`config.mk`:
```
export PLATFORM = asap7
export DESIGN_NAME = dse_reset_ctrl
export DESIGN_NICKNAME = d
export VERILOG_FILES = /design/src/rtl/dse_reset_ctrl.sv
export SDC_FILE = /design/constraint.sdc
export NUM_CORES = 1
export LEC_CHECK = 0
export ABC_CLOCK_PERIOD_IN_PS = 1024
export BUFFER_PORTS_ARGS = -buffer_cell BUFx2_ASAP7_75t_R
export CORE_MARGIN = 0.75
export CORE_UTILIZATION = 35
export CORNER = BC
export CTS_CLUSTER_SIZE = 30
export DETAILED_ROUTE_END_ITERATION = 12
export PLACE_DENSITY = 0.62
export SYNTH_ARGS = -nofsm -noshare
export SYNTH_HDL_FRONTEND = slang
export SYNTH_SLANG_ARGS = --single-unit
```
`constraint.sdc`:
```
# times in ps, capacitances in fF
create_clock -name clock -period 1024 [get_ports clock]
set_clock_uncertainty 15 [all_clocks]
set_input_delay 204.8 -clock clock [delete_from_list [all_inputs] [get_ports clock]]
set_output_delay 204.8 -clock clock [all_outputs]
set_load 2 [all_outputs]
```
`src/rtl/dse_reset_ctrl.sv`:
```
// dse_reset_ctrl: DUT-side initiator of the DSE reset protocol.
// Counts committed instructions per epoch. On budget exhaustion or a manual
// trigger it drains the core, freezes perf counters, pulses dse_reset_valid
// for RESET_CYCLES, holds vector/epoch stable for HOLD_CYCLES, and then
// resumes in the next epoch.
// Optional build macro: DSE_RESET_CTRL_DRAIN_TIMEOUT_EN adds a DRAIN watchdog
// that forces RESET after DRAIN_TIMEOUT cycles and sets sticky CTRL bit2.
//
// state    | meaning
// ---------+-----------------------------------------------------------
// ST_IDLE  | disabled, instruction count held, triggers ignored
// ST_RUN   | counting commits, watching budget and trigger
// ST_DRAIN | drain_req/perf_freeze high, waiting for quiesce_ack
// ST_RESET | dse_reset_valid high for RESET_CYCLES
// ST_HOLD  | valid low, vector/epoch held for HOLD_CYCLES, then resume
module dse_reset_ctrl #(
  parameter int RESET_CYCLES  = 16,
  parameter int HOLD_CYCLES   = 2,
  parameter int DRAIN_TIMEOUT = 1024
) (
  input  logic        clock,
  input  logic        reset,
  input  logic        cfg_wen,
  input  logic [1:0]  cfg_addr,
  input  logic [63:0] cfg_wdata,
  output logic [63:0] cfg_rdata,
  input  logic [3:0]  commit_cnt,
  input  logic        quiesce_ack,
  output logic        drain_req,
  output logic        perf_freeze,
  output logic        dse_reset_valid,
  output logic [35:0] dse_reset_vector,
  output logic [63:0] dse_epoch
);

  // One shared wait counter, sized for the largest wait the block can be built with.
  localparam int CNT_MAX_RH = (RESET_CYCLES > HOLD_CYCLES) ? RESET_CYCLES : HOLD_CYCLES;
  localparam int CNT_MAX    = (CNT_MAX_RH > DRAIN_TIMEOUT) ? CNT_MAX_RH : DRAIN_TIMEOUT;
  localparam int CNT_W      = $clog2(CNT_MAX + 1);

  typedef enum logic [2:0] {
    ST_IDLE,
    ST_RUN,
    ST_DRAIN,
    ST_RESET,
    ST_HOLD
  } state_t;

  state_t      state;
  logic [CNT_W-1:0] cnt;
  logic [63:0] instr_cnt;
  logic [63:0] limit;
  logic [35:0] pending_vec;
  logic        enable;
  logic        timeout_flag;

  logic        ctrl_wr;
  logic        trig_wr;
  logic [64:0] sum_ext;
  logic [63:0] sum_sat;
  logic        budget_hit;
  logic        drain_done;

  assign ctrl_wr    = cfg_wen && (cfg_addr == 2'd0);
  assign trig_wr    = ctrl_wr && cfg_wdata[1];
  assign sum_ext    = {1'b0, instr_cnt} + {61'd0, commit_cnt};
  assign sum_sat    = sum_ext[64] ? {64{1'b1}} : sum_ext[63:0];
  assign budget_hit = (limit != '0) && (sum_sat >= limit);

`ifdef DSE_RESET_CTRL_DRAIN_TIMEOUT_EN
  assign drain_done = quiesce_ack || (cnt == '0);
`else
  assign drain_done = quiesce_ack;
  assign timeout_flag = 1'b0;
`endif

  // Software-visible configuration registers (EPOCH is read-only, trigger is a pulse).
  always_ff @(posedge clock) begin
    if (reset) begin
      enable      <= 1'b0;
      limit       <= '0;
      pending_vec <= '0;
    end else if (cfg_wen) begin
      case (cfg_addr)
        2'd0:    enable      <= cfg_wdata[0];
        2'd1:    limit       <= cfg_wdata;
        2'd2:    pending_vec <= cfg_wdata[35:0];
        default: ;
      endcase
    end
  end

  // Sequencer: commit counting, drain, reset pulse, hold, epoch advance.
  always_ff @(posedge clock) begin
    if (reset) begin
      state            <= ST_IDLE;
      cnt              <= '0;
      instr_cnt        <= '0;
      drain_req        <= 1'b0;
      perf_freeze      <= 1'b0;
      dse_reset_valid  <= 1'b0;
      dse_reset_vector <= '0;
      dse_epoch        <= '0;
`ifdef DSE_RESET_CTRL_DRAIN_TIMEOUT_EN
      timeout_flag     <= 1'b0;
`endif
    end else begin
`ifdef DSE_RESET_CTRL_DRAIN_TIMEOUT_EN
      // Write-1-clear; a timeout in the same cycle below still wins.
      if (ctrl_wr && cfg_wdata[2]) timeout_flag <= 1'b0;
`endif
      case (state)
        ST_IDLE: begin
          if (enable) state <= ST_RUN;
        end
        ST_RUN: begin
          instr_cnt <= sum_sat;
          // A trigger wins over a simultaneous enable clear.
          if (trig_wr || budget_hit) begin
            state            <= ST_DRAIN;
            drain_req        <= 1'b1;
            perf_freeze      <= 1'b1;
            dse_reset_vector <= pending_vec;
            cnt              <= CNT_W'(DRAIN_TIMEOUT - 1);
          end else if (!enable) begin
            state <= ST_IDLE;
          end
        end
        ST_DRAIN: begin
          if (drain_done) begin
            state           <= ST_RESET;
            dse_epoch       <= dse_epoch + 64'd1;
            dse_reset_valid <= 1'b1;
            cnt             <= CNT_W'(RESET_CYCLES - 1);
`ifdef DSE_RESET_CTRL_DRAIN_TIMEOUT_EN
            if (!quiesce_ack) timeout_flag <= 1'b1;
          end else begin
            cnt <= cnt - 1'b1;
`endif
          end
        end
        ST_RESET: begin
          if (cnt == '0) begin
            state           <= ST_HOLD;
            dse_reset_valid <= 1'b0;
            cnt             <= CNT_W'(HOLD_CYCLES - 1);
          end else begin
            cnt <= cnt - 1'b1;
          end
        end
        ST_HOLD: begin
          if (cnt == '0) begin
            state       <= enable ? ST_RUN : ST_IDLE;
            instr_cnt   <= '0;
            drain_req   <= 1'b0;
            perf_freeze <= 1'b0;
          end else begin
            cnt <= cnt - 1'b1;
          end
        end
        default: state <= ST_IDLE;
      endcase
    end
  end

  // Combinational register read-back.
  always_comb begin
    cfg_rdata = '0;
    case (cfg_addr)
      2'd0:    cfg_rdata = {61'd0, timeout_flag, 1'b0, enable};
      2'd1:    cfg_rdata = limit;
      2'd2:    cfg_rdata = {28'd0, pending_vec};
      default: cfg_rdata = dse_epoch;
    endcase
  end

endmodule

```
Word-level counts from Yosys, hierarchy flattened:

Cells that the tools add are included.

* register bits after elaboration: 281
* latch bits: 0
* RAM bits: 0
* bits in read-only memories: 0
* output and inout bits: 167
* logic and storage cells: 70
* memories: 0

* $add $sub $neg: 3
* $mul: 0
* divide/modulo/power cells: 0
* order comparisons: 1
* equality and inequality tests: 13
* shift operators: 0
* mux-type cells: 22
* bitwise operators: 0
* reductions and logical operators: 21

Operators with widths (count)
* case mux 64 bit (3 select lines): 1
* 2-to-1 mux 64 bit: 2
* case mux 64 bit (2 select lines): 1
* adder 64 x 4 -> 65 bit: 1
* adder 64 x 1 -> 64 bit (second input constant): 1
* greater-or-equal comparator 64 bit: 1
* nonzero test 64 bit: 1
* 2-to-1 mux 11 bit: 4
* case mux 11 bit (4 select lines): 1
* 2-to-1 mux 3 bit: 6
* case mux 3 bit (5 select lines): 1
* != test 2 bit (second input constant): 6
* AND reduction 2 bit: 6
* logical NOT 11 bit: 1
* subtractor 11 x 1 -> 11 bit (second input constant): 1
* == test 3 x 2 -> 1 bit (second input constant): 2
* AND reduction 3 bit: 2
* AND reduction 5 bit: 1
* 2-to-1 mux 1 bit: 4
* case mux 1 bit (2 select lines): 2
* AND reduction 4 bit: 1
* nonzero test 2 bit: 2
* nonzero test 4 bit: 1
* == test 3 x 1 -> 1 bit (second input constant): 1
* other kinds (8): 10

Depth between registers and ports, before layout:

Gate-level depths: netlist (run 1).

* depth in word-level cells: 7
* mapped depth: 22
* depth with buffers taken out: 17

Worst setup path after synthesis (run 1):

Ideal clock, no wire load.

* kind: input port to flip-flop
* start point: input commit_cnt[1]
* end point: register dse_reset_vector[10]
* setup time: 10.1 ps
* arrival time: 661.8 ps
* data required time: 998.9 ps
* path slack: 337.1 ps
* stages on the path: 20
* buffers on the path: 4
* path through: INVx1 FAx1 OR2x2 AOI221x1 BUFx2 OR3x1 OR5x1 BUFx2 AND2x2 XNOR2x2 AND3x1 AND4x1 AO21x1 AO211x2 AND5x1 OA31x2 BUFx3 BUFx3 NAND2x1 OA211x2

* longest elaborated chain between the ends: 6

RTL lines
* start, declared: line 27 `input logic [3:0] commit_cnt,`
* adder 64 x 4 -> 65 bit: line 66 `assign sum_ext = {1'b0, instr_cnt} + {61'd0, commit_cnt};`
* 2-to-1 mux 64 bit: line 67 `assign sum_sat = sum_ext[64] ? {64{1'b1}} : sum_ext[63:0];`
* greater-or-equal comparator 64 bit: line 68 `assign budget_hit = (limit != '0) && (sum_sat >= limit);`
* logical AND 1 bit: line 68
* logical OR 1 bit: line 119 `if (trig_wr || budget_hit) begin`
* AND reduction 2 bit (no line)
* end signal, assigned: line 123 `dse_reset_vector <= pending_vec;`
* end, declared: line 32 `output logic [35:0] dse_reset_vector,`

Every way passes these cells.
A chain may end at the register's enable or synchronous reset.

Worst setup path after layout (run 1):

* start point: input commit_cnt[1]
* end point: register dse_reset_vector[6]

The elaborated chain is that of the path after synthesis.

==> results of run 1 <==
Yosys cell counts (30+ instances only):
library cell	n
AOI21x1	53
DFFHQNx1	281
XNOR2x2	90
AND2x2	76
OAI21x1	51
OR2x2	61
OR5x1	35
NOR2x1	50
BUFx2	177
OA21x2	77
AND4x1	30
AO21x1	109
OA211x2	196
NAND2x1	315
AO32x1	46
OR4x1	78
INVx1	219
OR3x1	151
AND3x1	63
metal layers:
metal / vias to the layer above / part of all wire [%] / GRT usage, %
M5: 0 / 2.0 / 1.408
M3: 1678 / 48 / 21.35
M7: - / 0 / 0
M4: 218 / 10 / 2.037
M6: 0 / 0 / 0
M2: 12980 / 39 / 25.58
M1: 8374 / - / -
layout make-up:
class / instances / area, µm² / share of cell area, %
timing repair buffer: 256 / 19.30 / 6.448
clock inverter: 2 / 0.1895 / 0.06331
multi-input combinational: 1633 / 174.6 / 58.32
inverter: 219 / 9.608 / 3.209
clock buffer: 26 / 6.124 / 2.045
sequential: 281 / 81.94 / 27.37
tap: 261 / 7.611 / 2.542
registers in the layout, summed over array words and instances, names as in the netlist:
name / count
dse_epoch: 64
instr_cnt: 64
limit: 64
dse_reset_vector: 36
pending_vec: 36
cnt: 11
state: 3
dse_reset_valid: 1
enable: 1
perf_freeze: 1
metrics by stage:
step,cells,power [mW],worst slack (ps)
after global routing,2678,1.148,216.8
after CTS,2677,1.121,255.0
after floorplan,2318,0.7656,337.1
final,2678,1.122,219.7
after global placement,2649,0.8099,188.3
after detailed placement,2649,0.8132,177.9
report_power, final:
| part | switching (mW) | total [mW] | internal, mW |
|---|---|---|---|
| logic | 0.162 | 0.312 | 0.150 |
| clock network | 0.153 | 0.318 | 0.165 |
| registers | 0.0364 | 0.492 | 0.456 |
| total | 0.351 | 1.12 | 0.770 |
worst paths after layout:
| path | slack [ps] | to | cells past startpoint | startpoint |
|---|---|---|---|---|
| setup / recovery | 220 | dse_reset_vector[6]$_SDFFE_PP0P_ | 19 | commit_cnt[1] |
| setup reg to reg | 311 | dse_reset_vector[6]$_SDFFE_PP0P_ | 19 | instr_cnt[0]$_SDFFE_PP0P_ |
| hold / removal | 30 | cnt[10]$_SDFFE_PP0P_ | 1 | cnt[10]$_SDFFE_PP0P_ |
| hold reg to reg | 30 | cnt[10]$_SDFFE_PP0P_ | 1 | cnt[10]$_SDFFE_PP0P_ |
critical path, stage by stage:
cell and delay [ps]:
BUFx2 11, INVx1 14, FAx1 42, OR2x2 27, AOI221x1 58, NOR3x1 30
AND3x1 76, BUFx3 50, AO21x1 28, XNOR2x2 27, OA211x2 28, OA211x2 29
OA31x2 17, OA21x2 16, OA21x2 19, OA31x2 27, BUFx6f 24, NAND2x1 24
OA211x2 23
kinds of logic after synthesis:
| logic type | share of synthesized area, % |
|---|---|
| xor+xnor | 6.030 |
| compound gates | 25.49 |
| simple gates | 30.10 |
| fa+ha+maj | 0.7766 |
| flops | 29.29 |
| buf+inv | 8.313 |
==> key figures, run 1 <==
Run status
  – Status: complete, no violations

Die
  – Die Ht: 29.77 µm
  – Die area: 886.3 µm²
  – Core footprint: 793.0 µm²
  – Initial Utilization: 35.28%
  – Die width: 29.77 µm
  – Rows: 104
  – Ports: 241

STA
  – Max Slew Vio Count: 0
  – Slew at the pin closest to its max-slew limit: 237.0 ps
  – Fin crit share: 78.55%
  – Smallest hold slack: 30.23 ps
  – Minimum clock period: 804.3 ps
  – Final Hold Viols: 0
  – Max-Slew Margin vs Limit: 25.93%
  – Unrepaired setup endpoints after global routing: false
  – Setup TNS: 0 ps
  – Setup violations, final: 0
  – Fmax: 1243 MHz

Clock tree
  – Clock buffer depth: 3
  – CTS tree: done
  – PostCTS Resize Cnt: 0
  – Root Buffer Master: BUFx8
  – CTS sink cnt: 281
  – Worst-path clk slew: 15 ps
  – Post-CTS Repair Setup Buffers: 0
  – H-tree depth: 1
  – Number of CTS-inserted buffers: 17
  – Worst-Skew Late Latency: 70 ps
  – CTS Hold Bufs: 0

Synthesis
  – Top cells by area, synth: DFFHQNx1 29%, NAND2x1 9.9%, OA211x2 8.2%, XNOR2x2 5.2%, OR3x1 4.7%
  – Synth Instances: 2318
  – Dominant cell type by area after synthesis: DFFHQNx1
  – Primary FF master, synth: DFFHQNx1
  – Avg Inst Size Synth: 0.1207 µm²
  – Post-synth net total: 2393
  – Synth Register Bits: 281
  – Ys async rst share: 0%
  – Synth Warn #: 1
  – Library cells used by synthesis: 43
  – Cell area after synthesis: 279.7 µm²
  – Sequential-to-total area share from yosys stat: 29.29%
  – Fraction of post-synthesis cell area in the top cell type by area: 29.29%

Critical path
  – CP Max Fanout: 52
  – Worst setup SP type: primary input
  – Critical Path AT: 845 ps
  – Setup CP Type: in -> reg
  – Crit path required time: 1065 ps
  – Critical path endpoint category: flop

Detailed routing
  – Initial drt markers: 626
  – Drt first pass iters: 4
  – Via density: 8.680
  – M2 wire length: 3.167 mm
  – Vias: 23250
  – Final wirelength: 8.044 mm
  – M4 WL: 829 µm
  – DRC: 0
  – Drt wl/cell: 3.004 µm
  – DRT antenna net count: 0
  – WL M3: 3.883 mm

Global route
  – Number of global-route vias before repair: 20060
  – Largest net degree at the start of global routing: 146
  – GRT Util Overall: 10.44%
  – First-pass GRT wire length: 11.78 mm
  – Remaining global-route overflow: 0

Place
  – Placer congestion estimate: 0.6077
  – # port buffers: 240
  – Post-DP HPWL: 5.970 mm
  – Placed Area: 292.8 µm²

Cells and area
  – Most common cell after layout, fill and taps aside: NAND2x1
  – Most frequent cells in the layout: 315 x NAND2x1, 281 x DFFHQNx1, 244 x BUFx2
  – Share of post-route cells with drive strength above 1: 35.13%
  – Final nets: 2483
  – Final instance area: 299.4 µm²
  – Fillers: 3870
  – Syn-to-layout area delta: 7.026%
  – N_diodes: 0
  – Final Util: 37.75%

Job
  – Max-Cap Viols: 0

Power and ir drop
  – Worst vdd ir: 1657 µV
  – P per Cell Area: 3747 nW/µm²
  – Leakage power total: 201.3 nW

Hold path
  – Worst hold path class: reg -> reg
(Power assumes the default switching activity.)
==> run 2, diff against run 1 <==
- ABC_AREA: not set -> 1
- ABC_CLOCK_PERIOD_IN_PS: 1024 -> 680
- PLACE_DENSITY: 0.62 -> 0.64
- clock period: 1024 -> 680 ps (I/O delays scaled with it)
==> key figures, run 2 <==
Run status
  – Status: complete, no violations

Synthesis
  – Ys async rst share: 0% (unchanged)
  – Synth Warn #: 1 (unchanged)
  – Post-synthesis adder-cell area fraction: 0.3897% (-0.39 points)
  – Sequential-to-total area share from yosys stat: 28.44% (-0.85 points)
  – Primary FF master, synth: DFFHQNx1
  – Dominant cell type by area after synthesis: DFFHQNx1
  – Simple-Gate Fraction of Synth Area: 31.57% (+1.5 points)
  – Fraction of post-synthesis cell area in the top cell type by area: 28.44% (-0.85 points)
  – Cell area after synthesis: 288.1 µm² (+3.0%)
  – Synth cell count leaders: 361 x INVx1, 330 x NAND2x1, 281 x DFFHQNx1
  – Avg Inst Size Synth: 0.1173 µm² (-2.8%)
  – Most common cell in the synthesized netlist: INVx1
  – Synth Instances: 2456 (+6.0%)
  – Post-synthesis xor/xnor area fraction: 5.628% (-0.40 points)
  – Synth Register Bits: 281 (unchanged)
  – Post-synthesis compound-gate area fraction: 25.11% (-0.37 points)
  – Library cells used by synthesis: 40 (-7.0%)
  – Largest family of logic cells by synthesized area: simple AND/OR/NAND/NOR gates
  – Top cells by area, synth: DFFHQNx1 28%, NAND2x1 10%, NOR2x1 8.3%, AOI21x1 5.6%, XOR2x2 5.5%
  – Post-synth net total: 2531 (+5.8%)

Cells and area
  – Most common cell after layout, fill and taps aside: INVx1
  – N_diodes: 0 (unchanged)
  – Fillers: 4125 (+6.6%)
  – Share of post-route cells with drive strength above 1: 26.71% (-8.4 points)
  – Most frequent cells in the layout: 360 x INVx1, 328 x NAND2x1, 281 x DFFHQNx1
  – Final nets: 2701 (+8.8%)
  – Syn-to-layout area delta: 8.907%
  – Largest regs: dse_epoch (64), instr_cnt (64), limit (64)

Hold path
  – Min-Delay Path Depth: 1 (unchanged)
  – Worst hold path class: reg -> reg
  – WHS Endpoint: dse_reset_vector[19]$_SDFFE_PP0P_
  – Hold Crit Start: dse_reset_vector[19]$_SDFFE_PP0P_

Critical path
  – Worst reg2reg startpoint: instr_cnt[55]$_SDFFE_PP0P_
  – Worst setup SP type: primary input
  – Worst path max stage delay: 35 ps (-41 ps)
  – Worst R2R Setup Slack: 120 ps (-191 ps)
  – CP Max Fanout: 32 (-38%)
  – Most frequent CP cell: NOR2x1
  – Crit path required time: 718 ps (-346 ps)
  – R2R Path End: dse_reset_vector[13]$_SDFFE_PP0P_
  – Critical Path AT: 607 ps (-238 ps)
  – Setup CP Type: in -> reg
  – Critical-path top delay cell: BUFx3
  – Worst reg-to-reg path cell count: 21 (+2)
  – Critical path endpoint category: flop

Detailed routing
  – M2 wire length: 3.058 mm (-3.4%)
  – Drt wl/cell: 2.625 µm (-13%)
  – DRC: 0 (unchanged)
  – WL M3: 3.695 mm (-4.8%)
  – Initial drt markers: 355 (-43%)
  – Via density: 7.478 (-14%)
  – Final wirelength: 7.619 mm (-5.3%)
  – Top layer in use: M5
  – M4 WL: 617 µm (-26%)
  – DRT antenna net count: 0 (unchanged)
  – Drt first pass iters: 4 (unchanged)
  – Vias: 21700 (-6.7%)

Global route
  – First-pass GRT wire length: 11.11 mm (-5.7%)
  – Largest net degree at the start of global routing: 89 (-39%)
  – Number of global-route vias before repair: 18870 (-6.0%)
  – GRT Util Overall: 9.839% (-0.60 points)
  – Remaining global-route overflow: 0 (unchanged)

STA
  – Max Slew Vio Count: 0 (unchanged)
  – Unrepaired setup endpoints after global routing: false
  – Final Hold Viols: 0 (unchanged)
  – Max-Slew Margin vs Limit: 32.92% (+7.0 points)
  – Minimum clock period: 568.7 ps
  – Smallest hold slack: 21.33 ps (-8.900 ps)
  – Setup violations, final: 0 (unchanged)
  – Fmax: 1758 MHz
  – Fin crit share: 83.63%
  – Setup TNS: 0 ps (unchanged)
  – Slew at the pin closest to its max-slew limit: 214.7 ps (-22.37 ps)

Place
  – # port buffers: 240 (unchanged)
  – Post-DP HPWL: 6.014 mm (+0.75%)
  – Placer congestion estimate: 0.5988 (-1.5%)

Power and ir drop
  – P per Cell Area: 5019 nW/µm² (+34%)
  – Leakage power total: 200.1 nW (-0.60%)
  – Worst vdd ir: 2208 µV (+33%)

Clock tree
  – CTS sink cnt: 281 (unchanged)
  – PostCTS Resize Cnt: 0 (unchanged)
  – Root Buffer Master: BUFx8
  – Post-CTS Repair Setup Buffers: 0 (unchanged)
  – CTS Hold Bufs: 0 (unchanged)
  – CTS tree: done
  – Worst-Skew Late Latency: 69 ps (about the same)
  – Number of CTS-inserted buffers: 17 (unchanged)
  – H-tree depth: 1 (unchanged)
  – Worst-path clk slew: 15 ps (about the same)
  – Clock buffer depth: 3 (unchanged)

Die
  – Die width: 30.19 µm (+1.4%)
  – Core footprint: 820.7 µm² (+3.5%)
  – Die Ht: 30.19 µm (+1.4%)
  – Die area: 911.4 µm² (+2.8%)
  – Ports: 241 (unchanged)
  – Rows: 106 (+1.9%)
  – Initial Utilization: 35.10% (-0.17 points)

Job
  – Max-Cap Viols: 0 (unchanged)
[run 2: cell types whose count changed in the layout (fill, tap and decap cells not counted), moves of 65 or more]
cell	delta
AND2x2	+65
OAI21x1	+74
INVx1	+142
OR3x1	-146
XOR2x2	+86
XNOR2x2	-89
AOI21x1	+86
OA211x2	-93
AO22x1	+98
NOR2x1	+222
[run 2: area by class of cell]
cell class | count | area, µm² | area share [%]
multi-input cells | 1698 | 180.9 | 57.65
flip-flops and latches | 281 | 81.94 | 26.12
repair buffers | 264 | 20.24 | 6.450
inverters | 364 | 15.99 | 5.098
well taps | 266 | 7.757 | 2.472
clock buffers | 24 | 6.211 | 1.980
clock inverters | 5 | 0.7436 | 0.2370
[run 2: power by group]
part | total [mW] | internal [mW] | switching (mW)
combinational | 0.377 | 0.148 | 0.228
sequential | 0.696 | 0.664 | 0.0317
clock | 0.502 | 0.261 | 0.242
total | 1.57 | 1.07 | 0.502
[run 2: how the worst max path moves through the flow]
stage / startpoint / end / cells past startpoint
finish: commit_cnt[0] / dse_reset_vector[13]$_SDFFE_PP0P_ / 25
global route: commit_cnt[0] / dse_reset_vector[34]$_SDFFE_PP0P_ / 25
CTS: commit_cnt[0] / dse_reset_vector[32]$_SDFFE_PP0P_ / 25
detailed placement: commit_cnt[0] / dse_reset_vector[32]$_SDFFE_PP0P_ / 25
global placement: commit_cnt[0] / dse_reset_vector[34]$_SDFFE_PP0P_ / 25
floorplan: commit_cnt[0] / dse_reset_vector[13]$_SDFFE_PP0P_ / 25
[run 2: critical path: cells and delay by family]
kind	cells	cell delay [ps]
simple gates	13	219
buf+inv	5	114
compound gates	5	67
xor+xnor	1	26
fa+ha+maj	1	22
[run 2: cell families (layout without fill, tap and decap cells)]
logic type,Yosys count,count (layout)
and+or+nand+nor,962,962
DFF,281,281
buffers and inverters,477,657
adders and majority gates,8,8
xor gates and xnor gates,101,101
AOI/OAI and AO/OA,627,627
[run 2: metrics by stage]
step | cells | setup slack (ps) | utilization [%] | power [mW] | instance area [µm²]
after floorplan | 2456 | 107.9 | - | 1.032 | 288.1
after global placement | 2872 | 50.05 | 37.35 | 1.094 | 306.5
after detailed placement | 2872 | 46.58 | 37.35 | 1.094 | 306.5
after CTS | 2901 | 116.1 | 38.19 | 1.579 | 313.4
after global routing | 2902 | 92.58 | 38.23 | 1.613 | 313.7
final | 2902 | 111.3 | 38.23 | 1.575 | 313.7
[run 2: layer usage]
metal | global-route usage [%] | vias to the layer above
M6 | 0 | 0
M4 | 1.700 | 201
M1 | - | 8399
M5 | 2.007 | 0
M7 | 0 | -
M2 | 24.07 | 11910
M3 | 19.87 | 1191
==> run 3, diff against run 2 <==
- ABC_AREA: 1 -> 0
- ABC_CLOCK_PERIOD_IN_PS: 680 -> 580
- PLACE_DENSITY: 0.64 -> 0.62
- clock period: 680 -> 580 ps (I/O delays scaled with it)
==> key figures, run 3 (synthesis gave the netlist of run 1 again) <==
Place
  – # port buffers: 240 (unchanged)
  – Post-DP HPWL: 6.314 mm (+5.0%)
  – Placer congestion estimate: 0.6238 (+4.2%)
  – Placed Area: 307.7 µm² (+0.39%)

Die
  – Die Ht: 29.77 µm (-1.4%)
  – Rows: 104 (-1.9%)
  – Core footprint: 793.0 µm² (-3.4%)
  – Die width: 29.77 µm (-1.4%)
  – Die area: 886.3 µm² (-2.8%)
  – Initial Utilization: 35.28% (+0.17 points)
  – Ports: 241 (unchanged)

Clock tree
  – CTS Hold Bufs: 0 (unchanged)
  – Post-CTS Repair Setup Buffers: 0 (unchanged)
  – H-tree depth: 1 (unchanged)
  – Number of CTS-inserted buffers: 17 (unchanged)
  – Worst-path clk slew: 13 ps (about the same)
  – Clock buffer depth: 3 (unchanged)
  – CTS tree: done
  – CTS sink cnt: 281 (unchanged)
  – Worst-Skew Late Latency: 70 ps (about the same)
  – PostCTS Resize Cnt: 0 (unchanged)
  – Root Buffer Master: BUFx8

Global route
  – Number of global-route vias before repair: 20700 (+9.7%)
  – First-pass GRT wire length: 12.02 mm (+8.2%)
  – Remaining global-route overflow: 0 (unchanged)
  – Largest net degree at the start of global routing: 86 (-3.4%)
  – GRT Util Overall: 10.69% (+0.85 points)

Detailed routing
  – WL M3: 3.973 mm (+7.5%)
  – DRC: 0 (unchanged)
  – Drt wl/cell: 2.919 µm (+11%)
  – DRT antenna net count: 0 (unchanged)
  – M4 WL: 861 µm (+40%)
  – Vias: 23790 (+9.6%)
  – Final wirelength: 8.258 mm (+8.4%)
  – M2 wire length: 3.213 mm (+5.1%)
  – Drt first pass iters: 4 (unchanged)
  – Initial drt markers: 582 (+64%)
  – Via density: 8.408 (+12%)

STA
  – Minimum clock period: 551.2 ps
  – Fin crit share: 95.04%
  – Setup violations, final: 0 (unchanged)
  – Unrepaired setup endpoints after global routing: false
  – Setup TNS: 0 ps (unchanged)
  – Fmax: 1814 MHz
  – Max Slew Vio Count: 0 (unchanged)
  – Slew at the pin closest to its max-slew limit: 281.5 ps (+66.88 ps)
  – Max-Slew Margin vs Limit: 12.02% (-21 points)
  – Final Hold Viols: 0 (unchanged)

Critical path
  – CP bufs+invs: 6 (+1)
  – Crit path required time: 616 ps (-103 ps)
  – Critical Path AT: 587 ps (-20 ps)
  – Worst setup SP type: flop
  – Crit-path leading delay family: compound AO/OA/AOI/OAI gates
  – Worst-path cell chain: INVx1 -> NAND2x1 -> FAx1 -> OR2x2 -> AOI221x1 -> BUFx6f -> OR3x1 -> BUFx6f -> OR4x1 -> AND4x1 -> OA211x2 -> OA33x2 -> OA211x2 -> OA31x2 -> AO211x2 -> AND5x1 -> BUFx3 -> OR4x1 -> BUFx6f -> BUFx3 -> AO21x1 -> AOI221x1
  – Critical path endpoint category: flop
  – Worst path max stage delay: 50 ps (+15 ps)
  – Most frequent CP cell: BUFx6f
  – Setup CP Type: reg -> reg
  – CP Max Fanout: 12 (-63%)
  – Critical-path top delay cell: DFFHQNx1

Cells and area
  – Most common cell after layout, fill and taps aside: NAND2x1
  – Final nets: 2633 (-2.5%)
  – Largest regs: dse_epoch (64), instr_cnt (64), limit (64)
  – Most frequent cells in the layout: 315 x NAND2x1, 281 x DFFHQNx1, 240 x BUFx2
  – N_diodes: 0 (unchanged)
  – Syn-to-layout area delta: 12.75%
  – Final instance area: 315.4 µm² (+0.53%)
  – Share of post-route cells with drive strength above 1: 39.02% (+12 points)
  – Fillers: 3908 (-5.3%)

Power and ir drop
  – Worst vdd ir: 3194 µV (+45%)
  – P per Cell Area: 6589 nW/µm² (+31%)
  – Leakage power total: 224.6 nW (+12%)

Hold path
  – Worst hold path class: reg -> reg

Run status
  – Status: complete, no violations

Job
  – Max-Cap Viols: 0 (unchanged)
run 3: cell type report:
class,count,area (µm²),share of cell area [%]
well taps,261,7.611,2.413
clock buffers,24,7.028,2.228
multi-input cells,1633,174.8,55.40
clock inverters,5,0.7144,0.2265
repair buffers,406,33.77,10.71
flip-flops and latches,281,81.94,25.98
inverters,219,9.608,3.046
run 3: worst paths after layout:
path              depth (start not counted)                 startpoint                    to  slack, ps
hold reg to reg                           1       cnt[10]$_SDFFE_PP0P_  cnt[10]$_SDFFE_PP0P_         30
hold / removal                            1       cnt[10]$_SDFFE_PP0P_  cnt[10]$_SDFFE_PP0P_         30
setup reg to reg                         22  instr_cnt[0]$_SDFFE_PP0P_   cnt[7]$_SDFFE_PP0P_         29
setup / recovery                         22  instr_cnt[0]$_SDFFE_PP0P_   cnt[7]$_SDFFE_PP0P_         29
run 3: stage by stage:
| stage | hold slack (ps) | util, % | instances | worst slack (ps) | power, mW |
|---|---|---|---|---|---|
| floorplan | 26.14 | - | 2318 | 0.9047 | 1.354 |
| global placement | 28.43 | 38.80 | 2800 | -20.40 | 1.452 |
| detailed placement | 29.17 | 38.80 | 2800 | -21.72 | 1.457 |
| CTS | 29.84 | 39.77 | 2829 | 35.27 | 2.075 |
| global route | 31.98 | 39.77 | 2829 | 17.93 | 2.123 |
| finish | 30.10 | 39.77 | 2829 | 28.79 | 2.078 |
run 3: power by group:
group | internal, mW | leakage [nW] | total (mW) | switching, mW
clock network | 0.351 | 7.42 | 0.638 | 0.287
registers | 0.804 | 46.1 | 0.867 | 0.0630
logic | 0.280 | 171 | 0.573 | 0.293
total | 1.43 | 225 | 2.08 | 0.644
run 3: layer usage:
layer	vias to the layer above	track usage, %
M1	8674	-
M2	13050	25.96
M3	1822	21.68
M4	235	2.141
M5	2	1.886
M6	0	0
M7	-	0
